[src/rtl/enigma_ctrl_if.sv]
// Character streams between the message controller, its upstream/downstream and the cipher core.
// master = controller side; slave = everything the controller talks to.
interface enigma_ctrl_if;
  logic       in_valid;
  logic [4:0] in_char;
  logic       in_ready;
  logic       out_valid;
  logic [4:0] out_char;
  logic       out_last;
  logic       out_ready;
  logic       core_valid_in;
  logic [4:0] core_char_in;
  logic [4:0] core_char_out;
  logic       core_valid_out;

  modport master (
    input  in_valid, in_char, out_ready, core_char_out, core_valid_out,
    output in_ready, out_valid, out_char, out_last, core_valid_in, core_char_in
  );

  modport slave (
    output in_valid, in_char, out_ready, core_char_out, core_valid_out,
    input  in_ready, out_valid, out_char, out_last, core_valid_in, core_char_in
  );
endinterface

[src/rtl/enigma_ctrl.sv]
// Message sequencer for the 1-cycle cipher core: one char in flight, 3 cycles input-to-output.
// Backpressure: in_ready only in FETCH; out_char/out_last hold while out_ready is low.
module enigma_ctrl #(
  parameter int LEN_W    = 8,
  parameter int WAIT_MAX = 4
) (
  input  logic             clk,
  input  logic             rst,
  input  logic             start,
  input  logic [LEN_W-1:0] msg_len,
  input  logic             abort,
  output logic             busy,
  output logic             done,
  output logic             err,
  enigma_ctrl_if.master    bus
);

  localparam int CNT_W = $clog2(WAIT_MAX + 1);
  localparam logic [CNT_W-1:0] WAIT_LAST = CNT_W'(WAIT_MAX - 1);
  localparam logic [4:0] MAX_CODE = 5'd25;

  typedef enum logic [2:0] {IDLE, FETCH, ISSUE, WAIT, EMIT, DONE} state_t;

  state_t           state, state_nxt;
  logic [4:0]       hold;
  logic [4:0]       result;
  logic [LEN_W-1:0] rem;
  logic [CNT_W-1:0] wcnt;
  logic             last_char;
  logic             timeout;

  assign last_char = (rem == LEN_W'(1));
  assign timeout   = (wcnt == WAIT_LAST);

  always_ff @(posedge clk or negedge rst) begin
    if (!rst) state <= IDLE;
    else      state <= state_nxt;
  end

  always_comb begin
    state_nxt         = state;
    bus.in_ready      = 1'b0;
    bus.out_valid     = 1'b0;
    bus.out_last      = 1'b0;
    bus.core_valid_in = 1'b0;
    case (state)
      IDLE: if (start) state_nxt = (msg_len == '0) ? DONE : FETCH;
      FETCH: begin
        // Refuse a character in the abort cycle so upstream never sees it consumed.
        bus.in_ready = !abort;
        if (bus.in_valid) state_nxt = (bus.in_char > MAX_CODE) ? EMIT : ISSUE;
      end
      ISSUE: begin
        bus.core_valid_in = 1'b1;
        state_nxt         = WAIT;
      end
      WAIT: if (bus.core_valid_out || timeout) state_nxt = EMIT;
      EMIT: begin
        bus.out_valid = 1'b1;
        bus.out_last  = last_char;
        if (bus.out_ready) state_nxt = last_char ? DONE : FETCH;
      end
      DONE:    state_nxt = IDLE;
      default: state_nxt = IDLE;
    endcase
    if (abort) state_nxt = IDLE;
  end

  assign bus.out_char     = result;
  assign bus.core_char_in = hold;
  assign busy             = (state != IDLE);
  assign done             = (state == DONE);

  always_ff @(posedge clk or negedge rst) begin
    if (!rst) begin
      hold   <= '0;
      result <= '0;
      rem    <= '0;
      wcnt   <= '0;
      err    <= 1'b0;
    end else if (!abort) begin
      case (state)
        IDLE: if (start) begin
          err <= 1'b0;
          rem <= msg_len;
        end
        FETCH: if (bus.in_valid) begin
          hold <= bus.in_char;
          // Codes the core cannot encipher pass straight through and flag the message.
          if (bus.in_char > MAX_CODE) begin
            result <= bus.in_char;
            err    <= 1'b1;
          end
        end
        ISSUE: wcnt <= '0;
        WAIT: begin
          if (bus.core_valid_out) begin
            result <= bus.core_char_out;
          end else begin
            wcnt <= wcnt + CNT_W'(1);
            if (timeout) begin
              result <= hold;
              err    <= 1'b1;
            end
          end
        end
        EMIT: if (bus.out_ready) rem <= rem - LEN_W'(1);
        default: ;
      endcase
    end
  end

endmodule

[src/flat_wrapper.sv]
// flat-port wrapper written by rule: the top's interface ports become plain ports
module enigma_ctrl_flat 
#(
  parameter int LEN_W    = 8,
  parameter int WAIT_MAX = 4
)
  (clk, rst, start, msg_len, abort, busy, done, err, bus_in_valid, bus_in_char, bus_out_ready, bus_core_char_out, bus_core_valid_out, bus_in_ready, bus_out_valid, bus_out_char, bus_out_last, bus_core_valid_in, bus_core_char_in);
  enigma_ctrl_if bus_i ();
  input  logic clk;
  input  logic rst;
  input  logic start;
  input  logic [LEN_W-1:0] msg_len;
  input  logic abort;
  output logic busy;
  output logic done;
  output logic err;
  input wire logic [$bits(bus_i.in_valid)-1:0] bus_in_valid;
  input wire logic [$bits(bus_i.in_char)-1:0] bus_in_char;
  input wire logic [$bits(bus_i.out_ready)-1:0] bus_out_ready;
  input wire logic [$bits(bus_i.core_char_out)-1:0] bus_core_char_out;
  input wire logic [$bits(bus_i.core_valid_out)-1:0] bus_core_valid_out;
  output wire logic [$bits(bus_i.in_ready)-1:0] bus_in_ready;
  output wire logic [$bits(bus_i.out_valid)-1:0] bus_out_valid;
  output wire logic [$bits(bus_i.out_char)-1:0] bus_out_char;
  output wire logic [$bits(bus_i.out_last)-1:0] bus_out_last;
  output wire logic [$bits(bus_i.core_valid_in)-1:0] bus_core_valid_in;
  output wire logic [$bits(bus_i.core_char_in)-1:0] bus_core_char_in;
  assign bus_i.in_valid = bus_in_valid;
  assign bus_i.in_char = bus_in_char;
  assign bus_i.out_ready = bus_out_ready;
  assign bus_i.core_char_out = bus_core_char_out;
  assign bus_i.core_valid_out = bus_core_valid_out;
  assign bus_in_ready = bus_i.in_ready;
  assign bus_out_valid = bus_i.out_valid;
  assign bus_out_char = bus_i.out_char;
  assign bus_out_last = bus_i.out_last;
  assign bus_core_valid_in = bus_i.core_valid_in;
  assign bus_core_char_in = bus_i.core_char_in;
  enigma_ctrl #(.LEN_W(LEN_W), .WAIT_MAX(WAIT_MAX)) u_core (.clk(clk), .rst(rst), .start(start), .msg_len(msg_len), .abort(abort), .busy(busy), .done(done), .err(err), .bus(bus_i));
endmodule
[config.mk]
export PLATFORM = asap7
export DESIGN_NAME = enigma_ctrl_flat
export DESIGN_NICKNAME = d
export VERILOG_FILES = /design/src/rtl/enigma_ctrl_if.sv /design/src/rtl/enigma_ctrl.sv /design/src/flat_wrapper.sv
export SDC_FILE = /design/constraint.sdc
export NUM_CORES = 1
export LEC_CHECK = 0
export BUFFER_PORTS_ARGS = -buffer_cell BUFx2_ASAP7_75t_R
export CORE_UTILIZATION = 25
export CORNER = TC
export CTS_CLUSTER_DIAMETER = 20
export CTS_CLUSTER_SIZE = 16
export DETAILED_ROUTE_END_ITERATION = 8
export PLACE_DENSITY = 0.41
export SETUP_SLACK_MARGIN = 10.0
export SLEW_MARGIN = 10
export SYNTH_ARGS = -nofsm -noshare
export SYNTH_HDL_FRONTEND = slang
export SYNTH_SLANG_ARGS = --single-unit
[constraint.sdc]
# times in ps, capacitances in fF
create_clock -name clk -period 676 [get_ports clk]
set_clock_uncertainty 5 [all_clocks]
set_input_delay 67.6 -clock clk [delete_from_list [all_inputs] [get_ports clk]]
set_output_delay 67.6 -clock clk [all_outputs]
set_load 2 [all_outputs]
## Word level (Yosys, flattened, before mapping)

Cells that the tools add are included.

- Register bits: 25
- Bits in latches: 0
- RAM bits: 0
- Bits in read-only memories: 0
- Bits of input ports: 25
- Output and inout port bits: 17
- Word-level logic and storage cells: 72
- Memories: 0

- $add $sub $neg: 2
- Multiply operators: 0
- Divide/modulo/power cells: 0
- Magnitude comparators: 1
- Equal/unequal tests: 18
- Shift operators: 0
- Muxes and demuxes: 29
- Bitwise gates (word level): 1
- Reductions and logical operators: 15

Operators by type and width:

| cell | count |
|---|---|
| 3-bit two-way mux | 9 |
| 5-bit two-way mux | 4 |
| 8-bit two-way mux | 2 |
| 8-bit one-hot mux with 2 select lines | 1 |
| 3-bit one-hot mux with 5 select lines | 1 |
| 5-bit one-hot mux with 2 select lines | 1 |
| 3-bit by 2-bit == test with 1-bit output, second input constant | 3 |
| 1-bit two-way mux | 9 |
| 3-bit != test, second input constant | 3 |
| 8-bit by 1-bit == test with 1-bit output, second input constant | 1 |
| 8-bit logical NOT | 1 |
| 2-bit != test, second input constant | 4 |
| 4-bit AND reduction | 2 |
| 8-bit by 1-bit subtractor with 8-bit output, second input constant | 1 |
| 7-bit AND reduction | 1 |
| 3-bit == test, second input constant | 2 |
| 3-bit by 2-bit != test with 1-bit output, second input constant | 2 |
| 3-bit one-hot mux with 2 select lines | 1 |
| 3-bit AND reduction | 2 |
| 2-bit nonzero test | 3 |
| 3-bit nonzero test | 2 |
| 5-bit > comparator, second input constant | 1 |
| 5-bit AND reduction | 1 |
| 2-bit by 1-bit != test with 1-bit output, second input constant | 2 |
| other kinds (7) | 7 |

## Logic depth before layout (Yosys ltp)

Gate-level depths: netlist (run 1).

- Word-level depth: 5
- Mapped depth: 7
- Mapped depth without buffers: 6

## Least setup slack after synthesis (run 1)

Ideal clock, no wire load.

- Kind: reg2reg
- From: reg u_core.state[1]
- To: reg u_core.state[1]
- Setup time: 23.1 ps
- Data arrival time: 250.2 ps
- Data required time: 647.9 ps
- Slack: 397.7 ps
- Stages on the path, launching flop included: 6
- Path buffers: 0
- Clock period less this slack: 278.3 ps
- Cell sequence: DFFASRHQNx1 -> AND2x4 -> OA211x2 -> AO221x2 -> OR5x1 -> AOI21x1

- Longest elaborated chain between the ends: 3
- Elaborated cells between the ends (all ways): 12
- Those cells by class: 8 x eq/ne; 2 x mux; 2 x reduce/logical

RTL lines:

| element | RTL line | RTL |
|---|---|---|
| start: declaration | enigma_ctrl.sv:24 | `state_t state, state_nxt;` |
| start signal: assignment | enigma_ctrl.sv:37 | `else state <= state_nxt;` |
| 3-bit == test (tied with other cells) | enigma_ctrl.sv:46 | `case (state)` |
| 3-bit one-hot mux with 5 select lines (tied with other cells) | enigma_ctrl.sv:46 |  |
| 3-bit two-way mux / 4-bit AND reduction (equally long branches) | -- |  |

Parallel ways exist; a longest one is shown, timed or not.
A chain may end at the register's enable or synchronous reset.

## Worst setup path after layout (run 1)

- From: reg u_core.state[2]
- To: out bus_out_last

- Longest elaborated chain between the ends: 2

RTL lines:

| element | RTL line | RTL |
|---|---|---|
| 3-bit == test | enigma_ctrl.sv:46 |  |
| 1-bit two-way mux | enigma_ctrl.sv:46 |  |
| end: declaration | flat_wrapper.sv:25 | `output wire logic [$bits(bus_i.out_last)-1:0] bus_out_last;` |

Every way passes these cells.

==> impl_metrics.toml, run 1 <==
[clock_tree]
ctsRootBufferMaster = "BUFx2"
clkLatencyLatePin_ps = 52
cts_sinks = 25
numCtsBuffers = 3
cts_resized = 0
cts_tree = "built"
postCtsSetupBuffers = 0
clk_pin_slew_ps = 46
cts-htree-levels = 1
ctsHoldBuffers = 0
clk_path_buf_depth = 2

[logic_synthesis]
yosys_warnings = 1
synth_area_sq_um = 24.5
seq_area_frac_synth = 0.387
synth_cells = 186
avgSynthCellArea_sq_um = 0.132
yosys.area.top_type = "DFFASRHQNx1"
ys_types = 33
async_flop_share = 1.00
synth_top_area_frac = 0.387
synth-main-ff-cell = "DFFASRHQNx1"
ys_ff_latch = 25
synth_area_leaders = "DFFASRHQNx1 39%, AO21x1 8.6%, OAI21x1 5.7%"

[critical_path]
reg2reg_from = "u_core.state[2]"
worstPathMaxFanout = 16
slowest_delay_ps = 103
cp-end-kind = "output pin"
cpLargestDelayFamily = "buffers and inverters"
path_cells = "INVx1 -> NAND2x2 -> INVx2 -> AND3x1 -> BUFx2"
reg2reg_depth = 6
crit_cells = 5
critPathKind = "flop to output pin"
crit_arrival_ps = 348
worst_path_max_delay_cell = "DFFASRHQNx1"
setup.worst_path.start = "u_core.state[2]"
startpoint_type = "flop"
timing.critical_path.buf_inv = 3
cp.required_ps = 603

[timing]
worstMarginPinSlew_ps = 116
period_needed_ps = 421
finalCritPeriodShare = 0.623
hold_violations = 0
slew_viol_final = 0
maxSlewHeadroom = 0.639
fin_tns_setup_ps = 0
rsz0062_at_grt = "no"
setup_viol = 0
fmax_mhz = 2380

[detailed_routing]
m3_length_microns = 273
finalWirelength_microns = 579
via_per_inst = 6.15
first_iter_violations = 53
ant_nets = 0
wl_per_cell_microns = 1.81
drc = 0
drt_first_pass_iters = 3
wl_m4_microns = 42
via_count = 1967
m2Wirelength_microns = 239

[power]
report.power.total_uw = 252
switching_share = 0.437
p_switching_uw = 110
pwr-share-clk = 0.078
power.internal_uw = 142
p_comb_frac = 0.543
p_per_area_nw_per_um2 = 8330
seq_power_share = 0.379
p_leak_nw = 19.1
ir_drop_v = 0.00152

[floorplan]
dieArea_sq_um = 142
ios = 42
fp.dieW_microns = 11.9
row_count = 36
die_y_microns = 11.9
core_sq_um = 95.5
initial_core_util = 0.256

[place]
place_area_sq_um = 30.0
gp_congestion = 0.519
hpwl_microns = 458
port_buffers = 41

[cells_and_area]
final_cell_mix = "45 x BUFx2, 26 x INVx1, 25 x DFFASRHQNx1, 25 x TIEHIx1, 24 x AO21x1"
final_common_cell = "BUFx2"
stdcell_area_sq_um = 30.3
antenna_cells = 0
layout.nets = 274
final_layout_size_suffix_gt1_frac = 0.319
fillers = 520
syn2layout_area_growth_pct = 23.6
final_core_util = 0.317

[global_route]
first_global_vias = 1822
grt_util_all_layers = 0.0515
grt_pass1_wl_microns = 913
grt_max_degree = 26
globalRouteOverflowTotal = 0

[status]
outcome = "finished, final reports clean"

[worst_hold_path]
min_from = "abort"
min_path_type = "input pin to flop"
holdPathStages = 2

[run]
drv_cap = 0
[flip-flops by register name (all words and copies together), names as in the netlist]
register,count
u_core.rem,8
u_core.bus.core_char_in,5
u_core.err,1
u_core.state,3
u_core.wcnt,3
u_core.bus.out_char,5
[cells in the mapped netlist, types with 2 or more instances]
| library cell | instances |
|---|---|
| AO32x1 | 3 |
| OAI22x1 | 3 |
| AO221x2 | 2 |
| AND4x1 | 2 |
| OR5x2 | 2 |
| AOI21x1 | 8 |
| OR4x1 | 2 |
| NAND2x1 | 14 |
| AO21x1 | 24 |
| DFFASRHQNx1 | 25 |
| INVx1 | 26 |
| OAI21x1 | 12 |
| AND3x1 | 11 |
| NOR2x1 | 3 |
| OR3x1 | 4 |
| OA211x2 | 9 |
| AND2x2 | 7 |
| OA21x2 | 10 |
| AO22x1 | 2 |
| BUFx2 | 3 |
| BUFx3 | 2 |
[power groups by stage]
stage,sequential (mW),combinational (mW),clock (mW)
2_1_floorplan,0.0905,0.117,0
3_3_place_gp,0.0976,0.138,0
3_5_place_dp,0.0975,0.138,0
4_1_cts,0.0959,0.138,0.0204
5_1_grt,0.0978,0.145,0.0221
6_report,0.0955,0.137,0.0196
[cell families after synthesis]
logic type,synth area share
other,0.00179
AO/OA/AOI/OAI,0.335
flip-flops,0.387
AND/OR/NAND/NOR,0.201
buffers and inverters,0.0756
[stage by stage]
| stage | hold WS (ps) | cells | setup slack [ps] |
|---|---|---|---|
| after floorplan | 41.4 | 210 | 398 |
| after global placement | 52.3 | 316 | 332 |
| after detailed placement | 52.7 | 316 | 327 |
| after CTS | 19.7 | 320 | 259 |
| after global routing | 18.1 | 320 | 241 |
| final | 20.7 | 320 | 255 |
[path summary, 6_finish.rpt]
kind	to	slack [ps]
worst min-delay path	u_core.state[1]	21
worst max register to register	u_core.rem[7]	336
worst min register to register	u_core.err	49
min in group asynchronous	u_core.bus.out_char[0]	21
worst max-delay path	bus_out_last	255
max in group asynchronous	u_core.rem[5]	615
[layer usage]
layer  global-route usage  part of all wire  up-vias
M7                      0                 0        -
M6                      0                 0        0
M5                 0.0138             0.040        0
M4                 0.0191             0.073       23
M3                  0.100              0.47       81
M2                  0.119              0.41     1105
M1                      -                 -      758
[layout make-up]
cell class | instances | area (sq um) | area share
clock buffers | 4 | 0.292 | 0.00963
inverters | 27 | 1.20 | 0.0395
flip-flops and latches | 25 | 9.48 | 0.313
repair buffers | 41 | 2.99 | 0.0987
tie cells | 25 | 1.09 | 0.0361
well taps | 72 | 2.10 | 0.0694
multi-input cells | 126 | 13.1 | 0.434
Note: power is estimated with default switching activity, not from simulation.
==> run 2, diff against run 1 <==
Clock period 676 ps to 415 ps, I/O delays scaled along.
==> impl_metrics.toml, run 2 (synthesis gave the netlist of run 1 again) <==
[status]
outcome = "finished, final reports clean"

[critical_path]
cp.required_ps = 369
worstPathMaxFanout = 16
cpLargestDelayFamily = "buffers and inverters"
path_cells = "INVx1 -> NAND2x2 -> INVx2 -> AND3x1 -> BUFx2"
worst_path_max_delay_cell = "DFFASRHQNx1"
reg2reg_depth = 5
cp-end-kind = "output pin"
crit_arrival_ps = 303
critPathKind = "flop to output pin"
slowest_delay_ps = 81
startpoint_type = "flop"
timing.critical_path.buf_inv = 3
crit_cells = 5

[floorplan]
core_sq_um = 95.5
die_y_microns = 11.9
fp.dieW_microns = 11.9
initial_core_util = 0.256
dieArea_sq_um = 142
row_count = 36
ios = 42

[timing]
finalCritPeriodShare = 0.842
fmax_mhz = 2860
setup_viol = 0
slew_viol_final = 0
maxSlewHeadroom = 0.639
hold_violations = 0
fin_tns_setup_ps = 0
rsz0062_at_grt = "no"
period_needed_ps = 349
worstMarginPinSlew_ps = 115

[cells_and_area]
final_core_util = 0.324
layout.nets = 283
final_cell_mix = "51 x BUFx2, 26 x INVx1, 25 x DFFASRHQNx1, 25 x TIEHIx1, 24 x AO21x1"
final_common_cell = "BUFx2"
max_flop_register = "u_core.rem"
fillers = 508
antenna_cells = 0
syn2layout_area_growth_pct = 26.4
largest_register_ffs = 8
final_layout_size_suffix_gt1_frac = 0.342

[global_route]
grt_util_all_layers = 0.0508
grt_pass1_wl_microns = 903
first_global_vias = 1876
grt_max_degree = 26
globalRouteOverflowTotal = 0

[detailed_routing]
first_iter_violations = 87
finalWirelength_microns = 576
via_per_inst = 6.09
ant_nets = 0
via_count = 2005
m2Wirelength_microns = 233
drt_first_pass_iters = 2
wl_m4_microns = 48
m3_length_microns = 270
drc = 0
wl_per_cell_microns = 1.75

[power]
seq_power_share = 0.367
p_comb_frac = 0.557
p_switching_uw = 180
pwr-share-clk = 0.077
p_per_area_nw_per_um2 = 13500
report.power.total_uw = 417
switching_share = 0.432
ir_drop_v = 0.00243
p_leak_nw = 20.0
power.internal_uw = 237

[clock_tree]
cts_resized = 0
cts_tree = "built"
clkLatencyLatePin_ps = 51
cts_sinks = 25
clk_pin_slew_ps = 43
clk_path_buf_depth = 2
cts-htree-levels = 1
ctsRootBufferMaster = "BUFx2"
numCtsBuffers = 3

[place]
gp_congestion = 0.513
hpwl_microns = 457
port_buffers = 41

[run]
drv_cap = 0

[worst_hold_path]
min_path_type = "input pin to flop"
holdPathStages = 3
run 2: changes by cell type in the layout (fill, tap and decap cells not counted):
cell   before  now
BUFx2      45   51
BUFx3       0    3
run 2: tightest hold or removal path: stages:
cell and delay, ps:
BUFx2 17, AOI21x1 12, OAI22x1 9
run 2: path summary, 6_finish.rpt:
check | slack (ps) | to | startpoint
max | 66 | bus_out_last | u_core.state[2]
min | 2 | u_core.rem[1] | msg_len[1]
max reg2reg | 107 | u_core.state[1] | u_core.state[0]
min reg2reg | 50 | u_core.err | u_core.err
max in group asynchronous | 366 | u_core.state[2] | rst
min in group asynchronous | 9 | u_core.bus.out_char[2] | rst
run 2: through the flow:
| step | instance area (sq um) | hold slack, ps | instances | setup slack (ps) |
|---|---|---|---|---|
| after floorplan | 25.5 | 15.3 | 210 | 137 |
| after global placement | 30.0 | 52.2 | 316 | 92.9 |
| after detailed placement | 30.0 | 52.6 | 316 | 90.0 |
| after CTS | 30.5 | 0.112 | 323 | 24.5 |
| after global routing | 31.0 | 0.846 | 329 | 51.3 |
| final | 31.0 | 2.15 | 329 | 65.6 |
run 2: final cells by class:
class / instances / area, sq um / area share
Multi-Input combinational cell: 126 / 13.1 / 0.424
Sequential cell: 25 / 9.48 / 0.306
Timing Repair Buffer: 50 / 3.69 / 0.119
Tap cell: 72 / 2.10 / 0.0678
Inverter: 27 / 1.20 / 0.0386
Tie cell: 25 / 1.09 / 0.0353
Clock buffer: 4 / 0.292 / 0.00942
run 2: power groups by stage:
stage	Clock [mW]	Sequential [mW]	Combinational [mW]
2_1_floorplan	0	0.147	0.191
3_3_place_gp	0	0.159	0.226
3_5_place_dp	0	0.159	0.224
4_1_cts	0.0337	0.156	0.225
5_1_grt	0.0352	0.156	0.245
6_report	0.0320	0.153	0.232
run 2: metal layers:
metal | track usage | vias to the layer above | share of wire
M7 | 0 | - | 0
M6 | 0 | 0 | 0
M5 | 0.0114 | 0 | 0.040
M4 | 0.0223 | 20 | 0.083
M3 | 0.102 | 87 | 0.47
M2 | 0.113 | 1122 | 0.40
M1 | - | 776 | -
run 2: timing repair:
action / 4_1_cts / 5_1_grt
setup endpoints to repair: 0 / 1
setup buffers: 0 / 3
endpoints found under the hold margin: 27 / 3
hold buffers: 3 / 3
==> run 3, diff against run 2 <==
Clock period 415 ps to 350 ps, I/O delays scaled along.
==> impl_metrics.toml, run 3 (synthesis gave the netlist of run 1 again) <==
[global_route]
grt_util_all_layers = 0.0523
globalRouteOverflowTotal = 0
first_global_vias = 1896
grt_max_degree = 26
grt_pass1_wl_microns = 930

[power]
seq_power_share = 0.351
p_leak_nw = 21.0
power.internal_uw = 296
p_comb_frac = 0.554
p_switching_uw = 217
pwr-share-clk = 0.095
ir_drop_v = 0.00303
p_per_area_nw_per_um2 = 16200
switching_share = 0.422

[clock_tree]
cts_resized = 0
clk_pin_slew_ps = 48
cts_sinks = 25
clkLatencyLatePin_ps = 53
numCtsBuffers = 3
ctsRootBufferMaster = "BUFx2"
cts_tree = "built"
cts-htree-levels = 1
clk_path_buf_depth = 2

[timing]
fin_hold_ws_ps = -0.207
slew_viol_final = 0
worstMarginPinSlew_ps = 118
fin_tns_setup_ps = 0
hold_violations = 1
rsz0062_at_grt = "no"
period_needed_ps = 322
fmax_mhz = 3110
maxSlewHeadroom = 0.630
setup_viol = 0
finalCritPeriodShare = 0.920

[status]
violations = "negative hold slack"
outcome = "finished, violations left"

[cells_and_area]
final_layout_size_suffix_gt1_frac = 0.360
syn2layout_area_growth_pct = 29.3
largest_register_ffs = 8
max_flop_register = "u_core.rem"
fillers = 545
final_common_cell = "BUFx2"
antenna_cells = 0
layout.nets = 290
final_cell_mix = "53 x BUFx2, 26 x INVx1, 25 x DFFASRHQNx1, 25 x TIEHIx1, 24 x AO21x1"

[critical_path]
cp.required_ps = 310
reg2reg_slack_ps = 48
rr_endpoint = "u_core.state[1]"
reg2reg_depth = 6
startpoint_type = "flop"
reg2reg_from = "u_core.state[2]"
worstPathMaxFanout = 6
critPathKind = "flop to output pin"
cp-end-kind = "output pin"
crit_arrival_ps = 282

[detailed_routing]
via_per_inst = 5.94
ant_nets = 0
finalWirelength_microns = 592
via_count = 1997
wl_m4_microns = 40
drc = 0
first_iter_violations = 45
m2Wirelength_microns = 243
m3_length_microns = 285
wl_per_cell_microns = 1.76
drt_first_pass_iters = 2

[worst_hold_path]
min_path_type = "input pin to async pin"

[floorplan]
dieArea_sq_um = 142
ios = 42
core_sq_um = 95.5
fp.dieW_microns = 11.9
row_count = 36
initial_core_util = 0.256
die_y_microns = 11.9

[place]
hpwl_microns = 459
gp_congestion = 0.515
port_buffers = 41

[run]
drv_cap = 0
[run 3: final cells by class]
class,instances,area [sq um],share of cell area
Multi-Input combinational cell,126,13.1,0.414
Sequential cell,25,9.48,0.299
Timing Repair Buffer,57,4.26,0.134
Tap cell,72,2.10,0.0663
Inverter,27,1.20,0.0378
Tie cell,25,1.09,0.0345
Clock buffer,4,0.423,0.0134
[run 3: power by group through the flow]
stage                     sequential, mW  clock (mW)  combinational, mW
final                              0.180      0.0486              0.284
after global routing               0.184      0.0527              0.302
after CTS                          0.182      0.0504              0.279
after detailed placement           0.186           0              0.276
after global placement             0.186           0              0.277
after floorplan                    0.175           0              0.226
[run 3: routing by layer]
layer / part of all wire / vias to the layer above / GRT usage
M1: - / 790 / -
M2: 0.41 / 1121 / 0.117
M6: 0 / 0 / 0
M5: 0.039 / 0 / 0.0111
M3: 0.48 / 66 / 0.105
M7: 0 / - / 0
M4: 0.068 / 20 / 0.0214
[run 3: through the flow]
| stage | util | area, sq um | total power, mW | setup WS, ps | cells |
|---|---|---|---|---|---|
| after global routing | 0.332 | 31.7 | 0.539 | 16.4 | 336 |
| after floorplan | - | 25.5 | 0.401 | 71.7 | 210 |
| final | 0.332 | 31.7 | 0.513 | 28.1 | 336 |
| after detailed placement | 0.317 | 30.3 | 0.462 | 55.0 | 320 |
| after CTS | 0.329 | 31.4 | 0.511 | 11.5 | 333 |
| after global placement | 0.317 | 30.3 | 0.462 | 57.8 | 320 |
[run 3: how the worst max path moves through the flow]
stage | start | end | slack (ps) | depth (start not counted)
CTS | u_core.state[2] | bus_out_last | 11 | 6
global placement | u_core.state[2] | u_core.state[1] | 58 | 5
detailed placement | u_core.state[2] | u_core.state[1] | 55 | 5
global route | u_core.rem[2] | bus_out_last | 16 | 4
floorplan | u_core.state[1] | u_core.state[1] | 72 | 5
finish | u_core.rem[2] | bus_out_last | 28 | 4
[run 3: repair_timing]
action	CTS	global route
endpoints found under the setup margin	0	1
hold endpoints to repair	33	0
hold buffers	9	0
setup buffers	0	3
[run 3: critical path: stages (launching register included)]
cell and delay [ps]:
DFFASRHQNx1 89, AND4x1 52, AND4x1 34, AND3x1 30, BUFx2 25
